`config.mk`:
```
export PLATFORM = ihp-sg13g2
export DESIGN_NAME = apb_master_bridge
export DESIGN_NICKNAME = d
export VERILOG_FILES = /design/src/rtl/apb_pkg.sv /design/src/rtl/apb_addr_decoder.sv /design/src/rtl/apb_master_bridge.sv
export SDC_FILE = /design/constraint.sdc
export NUM_CORES = 1
export LEC_CHECK = 0
export ABC_AREA = 1
export BUFFER_PORTS_ARGS = -buffer_cell sg13g2_buf_2
export CAP_MARGIN = 20
export CORE_MARGIN = 20
export CORE_UTILIZATION = 45
export CTS_CLUSTER_DIAMETER = 40
export DETAILED_ROUTE_END_ITERATION = 12
export GPL_ROUTABILITY_DRIVEN = 0
export GPL_TIMING_DRIVEN = 0
export PLACE_DENSITY = 0.78
export SLEW_MARGIN = 20
export SYNTH_ARGS = -nofsm -noshare
export SYNTH_HDL_FRONTEND = slang
export SYNTH_SLANG_ARGS = --single-unit
export TNS_END_PERCENT = 100
```
`constraint.sdc`:
```
create_clock -name PCLK -period 2.9 [get_ports PCLK]
set_clock_uncertainty 0.2 [all_clocks]
set_input_delay 0.29 -clock PCLK [delete_from_list [all_inputs] [get_ports PCLK]]
set_output_delay 0.29 -clock PCLK [all_outputs]
set_load 0.01 [all_outputs]
```
`src/rtl/apb_pkg.sv`:
```
// Shared types and constants for the native-to-APB requester bridge.
package apb_pkg;

  typedef enum logic [1:0] {
    IDLE,
    SETUP,
    ACCESS,
    RESP
  } state_e;

  localparam int APB_ADDR_W = 32;
  localparam int APB_DATA_W = 32;

  // addr[31:16] selects the APB region, addr[15:12] the peripheral slot.
  localparam int REGION_LSB = 16;
  localparam int SLOT_LSB   = 12;
  localparam int SLOT_MSB   = 15;
  localparam int SLOT_W     = SLOT_MSB - SLOT_LSB + 1;

endpackage

```
`src/rtl/apb_addr_decoder.sv`:
```
// Combinational region/slot decode of a core address into an APB slot index.
module apb_addr_decoder
  import apb_pkg::*;
#(
  parameter int          NUM_SLV = 4,
  parameter logic [15:0] BASE_HI = 16'h1000
) (
  input  logic [APB_ADDR_W-1:SLOT_LSB] i_addr_hi,
  output logic                         o_mapped,
  output logic [SLOT_W-1:0]            o_slot
);

  assign o_slot   = i_addr_hi[SLOT_MSB:SLOT_LSB];
  // One extra bit so that NUM_SLV = 16 still compares correctly.
  assign o_mapped = (i_addr_hi[APB_ADDR_W-1:REGION_LSB] == BASE_HI) &&
                    ({1'b0, o_slot} < 5'(NUM_SLV));

endmodule

```
`src/rtl/apb_master_bridge.sv`:
```
// APB3 requester: turns single core read/write requests into SETUP/ACCESS
// transfers on one of NUM_SLV slots, with decode errors and a hang timeout.
module apb_master_bridge
  import apb_pkg::*;
#(
  parameter int          NUM_SLV     = 4,
  parameter logic [15:0] BASE_HI     = 16'h1000,
  parameter int          TIMEOUT_CYC = 255
) (
  input  logic                    PCLK,
  input  logic                    PRESET,
  input  logic                    i_req,
  input  logic                    i_we,
  input  logic [APB_ADDR_W-1:0]   i_addr,
  input  logic [APB_DATA_W-1:0]   i_wdata,
  output logic [APB_DATA_W-1:0]   o_rdata,
  output logic                    o_ready,
  output logic                    o_err,
  output logic [APB_ADDR_W-1:0]   PADDR,
  output logic                    PWRITE,
  output logic [NUM_SLV-1:0]      PSEL,
  output logic                    PENABLE,
  output logic [APB_DATA_W-1:0]   PWDATA,
  input  logic [NUM_SLV*32-1:0]   PRDATA,
  input  logic [NUM_SLV-1:0]      PREADY
);

  localparam logic [7:0] TO_LAST = 8'(TIMEOUT_CYC - 1);

  state_e                state_q, state_d;
  logic [APB_ADDR_W-1:0] addr_q, addr_d;
  logic [APB_DATA_W-1:0] wdata_q, wdata_d;
  logic [APB_DATA_W-1:0] rdata_q, rdata_d;
  logic                  we_q, we_d;
  logic                  err_q, err_d;
  logic [SLOT_W-1:0]     slot_q, slot_d;
  logic [7:0]            cnt_q, cnt_d;

  logic                  req_mapped;
  logic [SLOT_W-1:0]     req_slot;
  logic [NUM_SLV-1:0]    slot_oh;
  logic                  pready_sel;
  logic [APB_DATA_W-1:0] prdata_sel;

  apb_addr_decoder #(
    .NUM_SLV (NUM_SLV),
    .BASE_HI (BASE_HI)
  ) u_dec (
    .i_addr_hi (i_addr[APB_ADDR_W-1:SLOT_LSB]),
    .o_mapped  (req_mapped),
    .o_slot    (req_slot)
  );

  // Only the latched slot's PREADY/PRDATA are looked at; others are ignored.
  always_comb begin
    slot_oh    = '0;
    prdata_sel = '0;
    for (int k = 0; k < NUM_SLV; k++) begin
      slot_oh[k] = (slot_q == SLOT_W'(k));
      if (slot_oh[k]) prdata_sel |= PRDATA[k*32 +: 32];
    end
    pready_sel = |(PREADY & slot_oh);
  end

  // NOTE: sequential state uses non-blocking assignments so every register
  // samples the pre-edge value of every other register.
  always_ff @(posedge PCLK or posedge PRESET) begin
    if (PRESET) begin
      state_q <= IDLE;
      addr_q  <= '0;
      wdata_q <= '0;
      rdata_q <= '0;
      we_q    <= 1'b0;
      err_q   <= 1'b0;
      slot_q  <= '0;
      cnt_q   <= '0;
    end else begin
      state_q <= state_d;
      addr_q  <= addr_d;
      wdata_q <= wdata_d;
      rdata_q <= rdata_d;
      we_q    <= we_d;
      err_q   <= err_d;
      slot_q  <= slot_d;
      cnt_q   <= cnt_d;
    end
  end

  // NOTE: every combinational output is given a default first so no path
  // through the case statement leaves it unassigned (which would infer a latch).
  always_comb begin
    state_d = state_q;
    addr_d  = addr_q;
    wdata_d = wdata_q;
    rdata_d = rdata_q;
    we_d    = we_q;
    err_d   = err_q;
    slot_d  = slot_q;
    cnt_d   = cnt_q;
    unique case (state_q)
      IDLE: begin
        cnt_d = '0;
        if (i_req) begin
          addr_d  = i_addr;
          we_d    = i_we;
          wdata_d = i_wdata;
          slot_d  = req_slot;
          rdata_d = '0;
          err_d   = !req_mapped;
          state_d = req_mapped ? SETUP : RESP;
        end
      end
      SETUP: begin
        cnt_d   = '0;
        state_d = ACCESS;
      end
      ACCESS: begin
        cnt_d = cnt_q + 8'd1;
        if (pready_sel) begin
          rdata_d = we_q ? '0 : prdata_sel;
          err_d   = 1'b0;
          state_d = RESP;
        end else if (cnt_q == TO_LAST) begin
          rdata_d = '0;
          err_d   = 1'b1;
          state_d = RESP;
        end
      end
      RESP:    state_d = IDLE;
      default: state_d = IDLE;
    endcase
  end

  always_comb begin
    PSEL    = '0;
    PENABLE = 1'b0;
    o_ready = 1'b0;
    o_err   = 1'b0;
    o_rdata = '0;
    unique case (state_q)
      SETUP:  PSEL = slot_oh;
      ACCESS: begin
        PSEL    = slot_oh;
        PENABLE = 1'b1;
      end
      RESP: begin
        o_ready = 1'b1;
        o_err   = err_q;
        o_rdata = rdata_q;
      end
      default: ;
    endcase
  end

  assign PADDR  = addr_q;
  assign PWRITE = we_q;
  assign PWDATA = wdata_q;

endmodule

```
After elaboration in Yosys (flattened, before gate mapping)
Index checks and enable logic that the tools add are counted.
Word-level totals
  logic and storage cells: 60
  register bits after elaboration: 112
  input port bits: 200
Cells by class
  $lt $le $gt $ge: 1
  bitwise logic cells: 4
  multiplexer cells: 24
  equality and inequality tests: 10
  add/subtract/negate cells: 1
  reduce and logical (&&, ||, !) cells: 12
Operators by type and width (number)
  two-way mux 32 bit: 9
  OR 32 bit: 3
  one-hot mux 32 bit (2 select lines): 1
  equality test 16 x 13 -> 1 bit, second input constant: 1
  one-hot mux 8 bit (2 select lines): 1
  adder 8 x 1 -> 8 bit, second input constant: 1
  equality test 4 x 2 -> 1 bit, second input constant: 2
  equality test 8 bit, second input constant: 1
  two-way mux 2 bit: 4
  one-hot mux 2 bit (4 select lines): 1
  two-way mux 1 bit: 6
  bitwise AND 4 bit: 1
  equality test 2 bit, second input constant: 2
  equality test 4 x 1 -> 1 bit, second input constant: 1
  zero test 4 bit: 1
  < comparator 4 x 3 -> 1 bit, second input constant: 1
  two-way mux 4 bit: 1
  AND reduction 2 bit: 2
  nonzero test 2 bit: 2
  OR reduction 2 bit: 2
  OR reduction 4 bit: 1
  != test 3 bit, second input constant: 1
  AND reduction 3 bit: 1
  equality test 2 x 1 -> 1 bit, second input constant: 1
  5 further kinds: 5

Logic depth before layout (Yosys ltp)
Gate-level depths: netlist of the first run.
  depth after elaboration: 11
  mapped depth: 12
  mapped depth without buffers: 10

Hierarchy
From an unflattened synthesis of the first run, not the netlist that was laid out.
Second synthesis, totals
  cell total of the unflattened synthesis: 551
  area total of the unflattened synthesis: 10185.4 µm²
By module, submodules not included
  apb_master_bridge: instances 1, area an instance 9984.0 µm², cells an instance 529, sequential area each 5486.7 µm²
  apb_addr_decoder: instances 1, area an instance 201.4 µm², cells an instance 22, sequential area each 0.0 µm²

Worst setup path after synthesis of the first run
No wires, ideal clock.
  path kind: reg-to-reg
  start: register PADDR[14] (netlist name)
  end: register rdata_q[0]
  stages on the path, launching flop included: 9
  data arrival time: 0.977 ns
  path slack: 1.608 ns
  path through: dfrbpq_1 > nor2_2 > nand4_1 > nand2_2 > nor2_2 > nor3_2 > buf_8 > nand2_2 > nand2_2
RTL lines
  to (signal assigned): RTL line apb_master_bridge.sv:81  | rdata_q <= rdata_d;
  to (decl): RTL line apb_master_bridge.sv:33  | logic [APB_DATA_W-1:0] rdata_q, rdata_d;

Worst setup path in the final report of the first run
  start: register state_q[0]
  end: output o_rdata[22]
On the way
  word-level cells in the longest chain between the ends: 2
Ends and longest elaborated chain
  from (decl): RTL line apb_master_bridge.sv:30  | state_e state_q, state_d;
  from (signal assigned): RTL line apb_master_bridge.sv:78  | state_q <= state_d;
  equality test 2 bit: RTL line apb_master_bridge.sv:140  | unique case (state_q)
  two-way mux 32 bit: RTL line apb_master_bridge.sv:140
  to (decl): RTL line apb_master_bridge.sv:16  | output logic [APB_DATA_W-1:0] o_rdata,
No other way between the ends.

==> results.yml, run 1 <==
outcome:
  status: "finished with violations"
  violations: "fanout limit"
clocking:
  cts_made_buffers: 17
  tritoncts: "built"
  clock-sinks: 108
  ctsHtreeMaxLevel: 4
  postCtsHoldBufs: 64
  root_buffer: "buf_8"
  clk_latency_ns: 0.29
  cts.repair.resized: 0
  cts_setup_buffers: 0
  clock_path_buffers: 2
  cts.clk_slew.worst_paths_ns: 0.03
sta:
  drv_fanout: 1
  fmax_mhz: 525
  period_needed_ns: 1.90
  fin_hold_ws_ns: 0.0678
  setup_slack_ns: 0.995
  setup_viol: 0
  worstMarginPinSlew_ns: 0.336
  maxSlewViolCount: 0
  relSlewSlack_pct: 86.6
  hold_viol: 0
  rsz0062_at_grt: "no"
  min_period_over_period_pct: 65.7
floorplan:
  start_util_pct: 46.4
  core_area_um2: 21200
  die_x_um: 188
  ios: 304
  taps: 0
  die_height_um: 188
  rows: 38
  die_area_um2: 35300
placed_design:
  dp.final_hpwl_um: 24900
  place_ws_ns: 1.02
  placed_cells: 900
  dpl_cell_area_um2: 12900
  port_buffers: 303
flow_run:
  max_cap_violations: 0
pwr:
  power.total_uw: 6320
  seqPwrFrac_pct: 48.4
  power.leakage_uw: 0.534
  power.switching_uw: 1690
  p_int_uw: 4630
  p_sw_share_pct: 26.8
  vdd_drop_max_v: 0.00792
  power.density_nw_per_um2: 428
  power_frac_comb_pct: 31.7
  p_clk_share_pct: 19.8
setup_path:
  critPathMaxFanout: 8
  r2r_cells: 9
  worstReg2RegStart: "state_q[0]$_DFFE_PP0P_"
  crit_type: "reg2out"
  required_ns: 2.41
  crit_top_cell: "buf_1"
  critPathCaptureType: "output pin"
  cp_cell_sequence: "buf_4 -> buf_1 -> nand2_1 -> buf_1 -> buf_1 -> buf_1 -> nor2b_1 -> buf_2"
  ff2ff_setup_slack_ns: 1.07
  arrival_ns: 1.41
  cpPeakStageDelay_ns: 0.17
  critPathLaunchType: "register"
  critPathBufInv: 6
  r2r-end: "rdata_q[21]$_DFFE_PP0P_"
  crit_slowest_cell: "dfrbpq_1"
  crit_family: "buffers and inverters"
detailed_routing:
  metal3_length_um: 12800
  dr_wl_metal4_um: 1180
  drt-initial-drc-count: 292
  drt-metal2-wl_um: 17300
  postRouteAntennaNets: 0
  drc: 0
  drt_wl_total_um: 31300
  dr.pass1.iters: 5
  via_per_inst: 5.67
  vias: 5587
  wl_per_cell_um: 31.7
grt:
  grt_overflow: 0
  antenna_found_initial: 0
  grt_first_pass_wirelength_um: 45100
  grt_max_degree: 17
  grt_use_total_pct: 11.6
  grt_pass1_vias: 5759
hold_path:
  min_path_type: "in2reg"
  worstHoldStart: "i_req"
  worstHoldEndpoint: "state_q[1]$_DFFE_PP0P_"
  min_delay_path_depth: 3
logic_synthesis:
  synth.top_cells.by_count: "dfrbpq_1, nand2_1, a22oi_1"
  netlist_area_um2: 9830
  yosysSeqAreaShare_pct: 53.9
  synth_cells: 546
  yosysMostFrequentCell: "dfrbpq_1"
  synth_flop_cell: "dfrbpq_1"
  synthDistinctLibCells: 26
  yosysTopAreaCell: "dfrbpq_1"
  synth_seq_cells: 108
  synth_nets: 746
  synthTopCellsByArea: "dfrbpq_1, mux2_1, a22oi_1"
  synth.top_cell.area_share_pct: 53.9
  yosysWarnings: 1
  syn_avg_cell_area_um2: 18.0
finish:
  nFillCells: 978
  finalInstanceArea_um2: 14800
  drive_gt1_share_pct: 42.2
  synthToLayoutAreaGrowth_pct: 50.4
  stdcell_count: 986
  antennaDiodeCount: 0
  layout.nets: 1184
==> per-stage QoR <==
| step | TNS [ns] | utilization, % |
|---|---|---|
| 6_report | 0 | 69.8 |
| 5_1_grt | 0 | 69.8 |
| 2_1_floorplan | 0 | - |
| 3_3_place_gp | -38.00 | 59.4 |
| 3_5_place_dp | 0 | 61.2 |
| 4_1_cts | 0 | 69.7 |
==> registers in the layout, indices dropped and copies added, names as in the netlist <==
register / cells
PADDR: 32
PWDATA: 32
PWRITE: 1
cnt_q: 8
err_q: 1
rdata_q: 32
state_q: 2
==> cells in the final DEF, fill, tap and decap left out <==
master,n
dfrbpq_1,108
nor3_1,7
nand2b_1,1
nand2_1,93
mux2_1,55
nor2_1,20
buf_8,6
nor2b_1,34
inv_2,3
buf_4,3
a22oi_1,64
inv_1,26
buf_16,16
nand4_1,6
a21oi_1,6
buf_1,58
mux2_2,1
nor2_2,3
nor4_1,1
buf_2,321
nand2_2,62
dlygate4sd3_1,65
nor3_2,1
nand3_1,9
o21ai_1,13
xnor2_1,1
and3_1,2
and2_1,1
==> cell type report <==
type | count | area (µm²) | share of cell area (%)
buffer | 33 | 376 | 2.54
inverter | 25 | 142 | 0.958
multi-input combinational | 380 | 4020 | 27.2
sequential | 108 | 5290 | 35.8
timing repair buffer | 419 | 4180 | 28.3
clock inverter | 4 | 21.8 | 0.147
clock buffer | 17 | 749 | 5.07
==> metal layers <==
metal	part of all wire, %	vias to the layer above	GRT usage (%)
Metal4	3.8	3	0.0757
Metal2	55	2615	31.0
Metal3	41	148	17.0
Metal1	-	2821	-
Metal5	0.058	-	0
==> power by group through the flow <==
stage	sequential [µW]	clock, µW	combinational, µW
global route	3110	1320	2170
global placement	3060	0	1820
finish	3060	1250	2010
CTS	3060	1270	1990
detailed placement	3070	0	1930
floorplan	3120	0	991
==> cells by family after synthesis <==
family	Yosys count	synth area share [%]
AO/OA/AOI/OAI	83	8.82
buffers and inverters	58	5.26
AND/OR/NAND/NOR	240	21.6
multiplexers	56	10.4
flip-flops	108	53.9
XOR/XNOR	1	0.148
==> worst reg2reg max path, delay by kind of cell, from the launching register on <==
| kind | cells | stage delay [ns] |
|---|---|---|
| DFF | 1 | 0.17 |
| buffers and inverters | 5 | 0.71 |
| and+or+nand+nor | 4 | 0.64 |
==> worst max path at each step <==
stage | cells past startpoint | start | endpoint
final | 8 | state_q[0]$_DFFE_PP0P_ | o_rdata[22]
after global routing | 8 | state_q[0]$_DFFE_PP0P_ | o_rdata[19]
after global placement | 2 | PRESET | rdata_q[19]$_DFFE_PP0P_
after floorplan | 1 | PRESET | PADDR[0]$_DFFE_PP0P_
after detailed placement | 9 | state_q[0]$_DFFE_PP0P_ | rdata_q[21]$_DFFE_PP0P_
after CTS | 8 | state_q[0]$_DFFE_PP0P_ | o_rdata[13]
No activity file was read; power rests on OpenSTA's default activity.
==> inputs of run 2 (changes only) <==
Settings changed: CORE_UTILIZATION 45 to 43.
Clock period 2.9 ns to 1.75 ns, I/O delays scaled along.
==> run 2 against run 1 <==
  * The flow still finishes with violations (fanout limit)
  * Sequential power grew 66%
  * Combinational power grew 86%
  * Clock power grew 67%
  * Critical path depth grew 1
  * Critical endpoint is now rdata_q[26]$_DFFE_PP0P_
==> results.yml, run 2 (synthesis results as in run 1) <==
outcome:
  status: "finished with violations"
  violations: "fanout limit"
detailed_routing:
  postRouteAntennaNets: 0
  dr.pass1.iters: 5
  drt_wl_total_um: 38300
  drt-initial-drc-count: 554
  wl_per_cell_um: 34.7
  drc: 0
  vias: 6670
  via_per_inst: 6.04
hold_path:
  min_path_type: "in2reg"
sta:
  min_period_over_period_pct: 95.6
  relSlewSlack_pct: 89.3
  fmax_mhz: 598
  drv_fanout: 1
  period_needed_ns: 1.67
  setup_slack_ns: 0.0774
  hold_viol: 0
  maxSlewViolCount: 0
  rsz0062_at_grt: "no"
  worstMarginPinSlew_ns: 0.268
  setup_viol: 0
placed_design:
  place_ws_ns: -0.0721
  port_buffers: 303
  dp.final_hpwl_um: 25200
pwr:
  p_sw_share_pct: 27.4
  power.density_nw_per_um2: 651
  power_frac_comb_pct: 34.2
  seqPwrFrac_pct: 46.6
  vdd_drop_max_v: 0.0136
  power.leakage_uw: 0.535
  p_clk_share_pct: 19.2
  p_int_uw: 7910
  power.switching_uw: 2990
setup_path:
  required_ns: 1.73
  cpPeakStageDelay_ns: 0.41
  arrival_ns: 1.65
  crit_type: "reg2reg"
  crit_top_cell: "nand2_2"
  cp_cell_sequence: "nor2_2 -> nand3_1 -> inv_2 -> buf_2 -> a22oi_1 -> dlygate4sd3_1 -> nand2_1 -> nand2_2 -> nand2_2"
  critPathLaunchType: "register"
  critPathCaptureType: "register"
  critPathMaxFanout: 6
  crit_slowest_cell: "dlygate4sd3_1"
clocking:
  tritoncts: "built"
  clock-sinks: 108
  clock_path_buffers: 2
  cts_made_buffers: 17
  root_buffer: "buf_8"
  clk_latency_ns: 0.29
  ctsHtreeMaxLevel: 4
  cts.clk_slew.worst_paths_ns: 0.03
floorplan:
  taps: 0
  die_height_um: 191
  die_x_um: 191
  core_area_um2: 22200
  start_util_pct: 44.2
  ios: 304
  die_area_um2: 36500
  rows: 39
finish:
  layout_common_cells: "buf_2, dlygate4sd3_1, dfrbpq_1"
  synthToLayoutAreaGrowth_pct: 70.3
  final_util_pct: 75.3
  layout.nets: 1302
  layout_commonest_cell: "buf_2"
  multi_input_area_um2: 4030
  nFillCells: 857
  regArea_um2: 5290
  drive_gt1_share_pct: 40.0
  antennaDiodeCount: 0
grt:
  antenna_found_initial: 0
  grt_pass1_vias: 6619
  grt_max_degree: 17
  grt_first_pass_wirelength_um: 53900
  grt_use_total_pct: 13.6
  use_metal3_pct: 16.7
  grt_overflow: 0
  gr-usage-metal2_pct: 37.2
  grt.metal4_usage_pct: 3.50
  top_usage_layer: "Metal2"
flow_run:
  max_cap_violations: 0
-- run 2: cell types whose count changed in the layout (fill, tap and decap cells not counted), sizes merged --
cell	previous run	this run
dlygate4sd3	65	176
buf	404	411
-- run 2: stage by stage --
step	hold slack, ns	cell area (µm²)	power, µW	instances	TNS, ns
3_5_place_dp	0.0776	12900	8310	899	-2.94
2_1_floorplan	0.0621	9830	6800	546	0
3_3_place_gp	0.0748	12600	8100	849	-23.59
5_1_grt	0.000405	16700	11300	1104	0
6_report	0.0123	16700	10900	1104	0
4_1_cts	0.00142	16600	10700	1097	0
-- run 2: critical path, delay by kind of cell (launching register included) --
family	cells	cell delay, ns
buf+inv	3	0.67
simple gates	5	0.41
flops	1	0.19
compound gates	1	0.10
-- run 2: what timing repair did --
action / in CTS / in global routing
pin swaps: 1 / 3
resized for setup: 7 / 21
setup endpoints to repair: 75 / 72
setup buffers: 1 / 7
hold endpoints to repair: 97 / 0
hold buffers: 176 / 0
-- run 2: routing by layer --
metal   up-vias  routed length [µm]
Metal5        -                  19
Metal3      494               13300
Metal1     3058                   -
Metal4        6                5160
Metal2     3112               19800
-- run 2: area by class of cell --
cell class              instances  share of cell area [%]
plain buffers                  33                    2.35
repair buffers                537                    36.5
multi-input cells             380                    24.1
flip-flops and latches        108                    31.6
inverters                      25                   0.900
clock inverters                 4                   0.130
clock buffers                  17                    4.48
-- run 2: power by group through the flow --
stage                     logic, µW  clock network [µW]  registers, µW
after floorplan                1640                   0           5160
after global placement         3040                   0           5060
after detailed placement       3230                   0           5080
after CTS                      3520                2120           5060
after global routing           3970                2210           5150
final                          3730                2090           5080
-- run 2: final timing paths --
check                                       from                       to  slack, ns  depth (start not counted)
min in group asynchronous                 PRESET     cnt_q[4]$_DFFE_PP0P_       0.21                          4
max reg2reg                PADDR[15]$_DFFE_PP0P_  rdata_q[26]$_DFFE_PP0P_       0.08                          9
min                                   PRDATA[56]  rdata_q[24]$_DFFE_PP0P_       0.01                          5
max                        PADDR[15]$_DFFE_PP0P_  rdata_q[26]$_DFFE_PP0P_       0.08                          9
max in group asynchronous                 PRESET     PADDR[3]$_DFFE_PP0P_       0.55                          6
min reg2reg                 cnt_q[4]$_DFFE_PP0P_     cnt_q[4]$_DFFE_PP0P_       0.08                          1
==> inputs of run 3 (changes only) <==
Settings changed: CORE_UTILIZATION 43 to 45.
Clock period 1.75 ns to 1.65 ns, I/O delays scaled along.
==> run 3 against run 2 <==
  * The flow still finishes with violations (fanout limit)
  * Global-route usage grew 0.55 points
  * First-iteration DRC count rose by 8.7%
  * Sequential share of layout area decreased by 0.27 points
  * Power grew 6.6%
  * Fmax grew 1.4%
  * Clock-buffer cell count did not move
  * Critical path type unchanged
  * Largest power group unchanged
  * Critical endpoint is now rdata_q[17]$_DFFE_PP0P_
  * Routed wire length up 0.65%
  * Die area is 3.5% lower
  * Critical path depth increased by 2
==> results.yml, run 3 (synthesis results as in run 1) <==
placed_design:
  dp.final_hpwl_um: 24800
  placed_cells: 899
  dpl_cell_area_um2: 12900
  port_buffers: 303
floorplan:
  rows: 38
  taps: 0
  core_area_um2: 21200
  ios: 304
  die_area_um2: 35300
  die_x_um: 188
  start_util_pct: 46.4
  die_height_um: 188
finish:
  antennaDiodeCount: 0
  stdcell_count: 1107
  layout_common_cells: "buf_2, dlygate4sd3_1, dfrbpq_1"
  finalInstanceArea_um2: 16900
  layout_commonest_cell: "buf_2"
  synthToLayoutAreaGrowth_pct: 71.9
  layout.nets: 1305
  drive_gt1_share_pct: 40.9
setup_path:
  crit_type: "reg2reg"
  crit_path_start: "PADDR[15]$_DFFE_PP0P_"
  critPathCaptureType: "register"
  required_ns: 1.62
  ff2ff_setup_slack_ns: 0.001
  critPathLaunchType: "register"
  worstReg2RegStart: "PADDR[15]$_DFFE_PP0P_"
  arrival_ns: 1.62
  critPathMaxFanout: 8
detailed_routing:
  drt-initial-drc-count: 602
  drt_wl_total_um: 38500
  dr.pass1.iters: 4
  wl_per_cell_um: 34.8
  vias: 6675
  via_per_inst: 6.03
  drc: 0
  postRouteAntennaNets: 0
pwr:
  vdd_drop_max_v: 0.0235
  power.total_uw: 11600
  power.leakage_uw: 0.473
  power.density_nw_per_um2: 688
grt:
  grt_first_pass_wirelength_um: 54300
  grt_pass1_vias: 6656
  grt_max_degree: 17
  grt_use_total_pct: 14.2
  antenna_found_initial: 0
  grt_overflow: 0
outcome:
  violations: "fanout limit"
  status: "finished with violations"
hold_path:
  min_path_type: "in2reg"
  worstHoldStart: "PRDATA[61]"
sta:
  relSlewSlack_pct: 89.2
  drv_fanout: 1
  fin_hold_ws_ns: 0.0202
  min_period_over_period_pct: 99.9
  setup_viol: 0
  hold_viol: 0
  fmax_mhz: 607
  period_needed_ns: 1.65
  worstMarginPinSlew_ns: 0.272
  rsz0062_at_grt: "yes"
  maxSlewViolCount: 0
clocking:
  clk_latency_ns: 0.29
  tritoncts: "built"
  clock-sinks: 108
  ctsHtreeMaxLevel: 4
  root_buffer: "buf_8"
  clock_path_buffers: 2
  cts_made_buffers: 17
  cts.clk_slew.worst_paths_ns: 0.03
flow_run:
  max_cap_violations: 0
==> run 3: where the power goes <==
group	switching, µW	internal (µW)
clock	755	1460
combinational	2030	1970
sequential	409	4990
==> run 3: worst max-delay path, cell delays in order, from the launching register on <==
cell	delay, ns
dfrbpq_1	0.20
nor2_2	0.15
nand4_1	0.19
nand2_2	0.09
nor2_2	0.07
nand2_1	0.06
nand3_1	0.08
buf_2	0.14
buf_4	0.11
buf_2	0.12
nand2_1	0.07
nand2_2	0.05
==> run 3: final timing paths <==
kind	to	cells past startpoint
worst max-delay path	rdata_q[17]$_DFFE_PP0P_	11
worst min-delay path	rdata_q[29]$_DFFE_PP0P_	5
worst max register to register	rdata_q[17]$_DFFE_PP0P_	11
worst min register to register	rdata_q[3]$_DFFE_PP0P_	2
max in group asynchronous	rdata_q[8]$_DFFE_PP0P_	6
min in group asynchronous	err_q$_DFFE_PP0P_	4
==> run 3: metal layers <==
metal / up-vias / GRT usage (%) / routed length [µm]
Metal1: 3062 / - / -
Metal2: 3099 / 37.3 / 19800
Metal3: 502 / 18.0 / 13700
Metal4: 12 / 4.24 / 4860
Metal5: - / 0.0687 / 96
==> run 3: repair_timing <==
item,4_1_cts,5_1_grt
hold buffers,184,0
pin swaps,2,3
gates resized for setup,18,26
setup endpoints to repair,82,51
hold endpoints to repair,99,0
setup buffers,1,2
==> run 3: final cells by class <==
class / count / area (µm²)
Buffer: 33 / 394
Clock buffer: 17 / 749
Clock inverter: 4 / 21.8
Fill cell: 728 / 4280
Inverter: 25 / 151
Multi-Input combinational cell: 380 / 4030
Sequential cell: 108 / 5290
Timing Repair Buffer: 540 / 6250
==> run 3: metrics by stage <==
step / utilization (%) / TNS (ns) / setup WS (ns)
2_1_floorplan: - / 0 / 0.132
3_3_place_gp: 59.4 / -30.38 / -0.307
3_5_place_dp: 61.1 / -7.43 / -0.169
4_1_cts: 79.3 / -0.00135 / -0.00135
5_1_grt: 79.8 / -0.647 / -0.0504
6_report: 79.8 / 0 / 0.00124
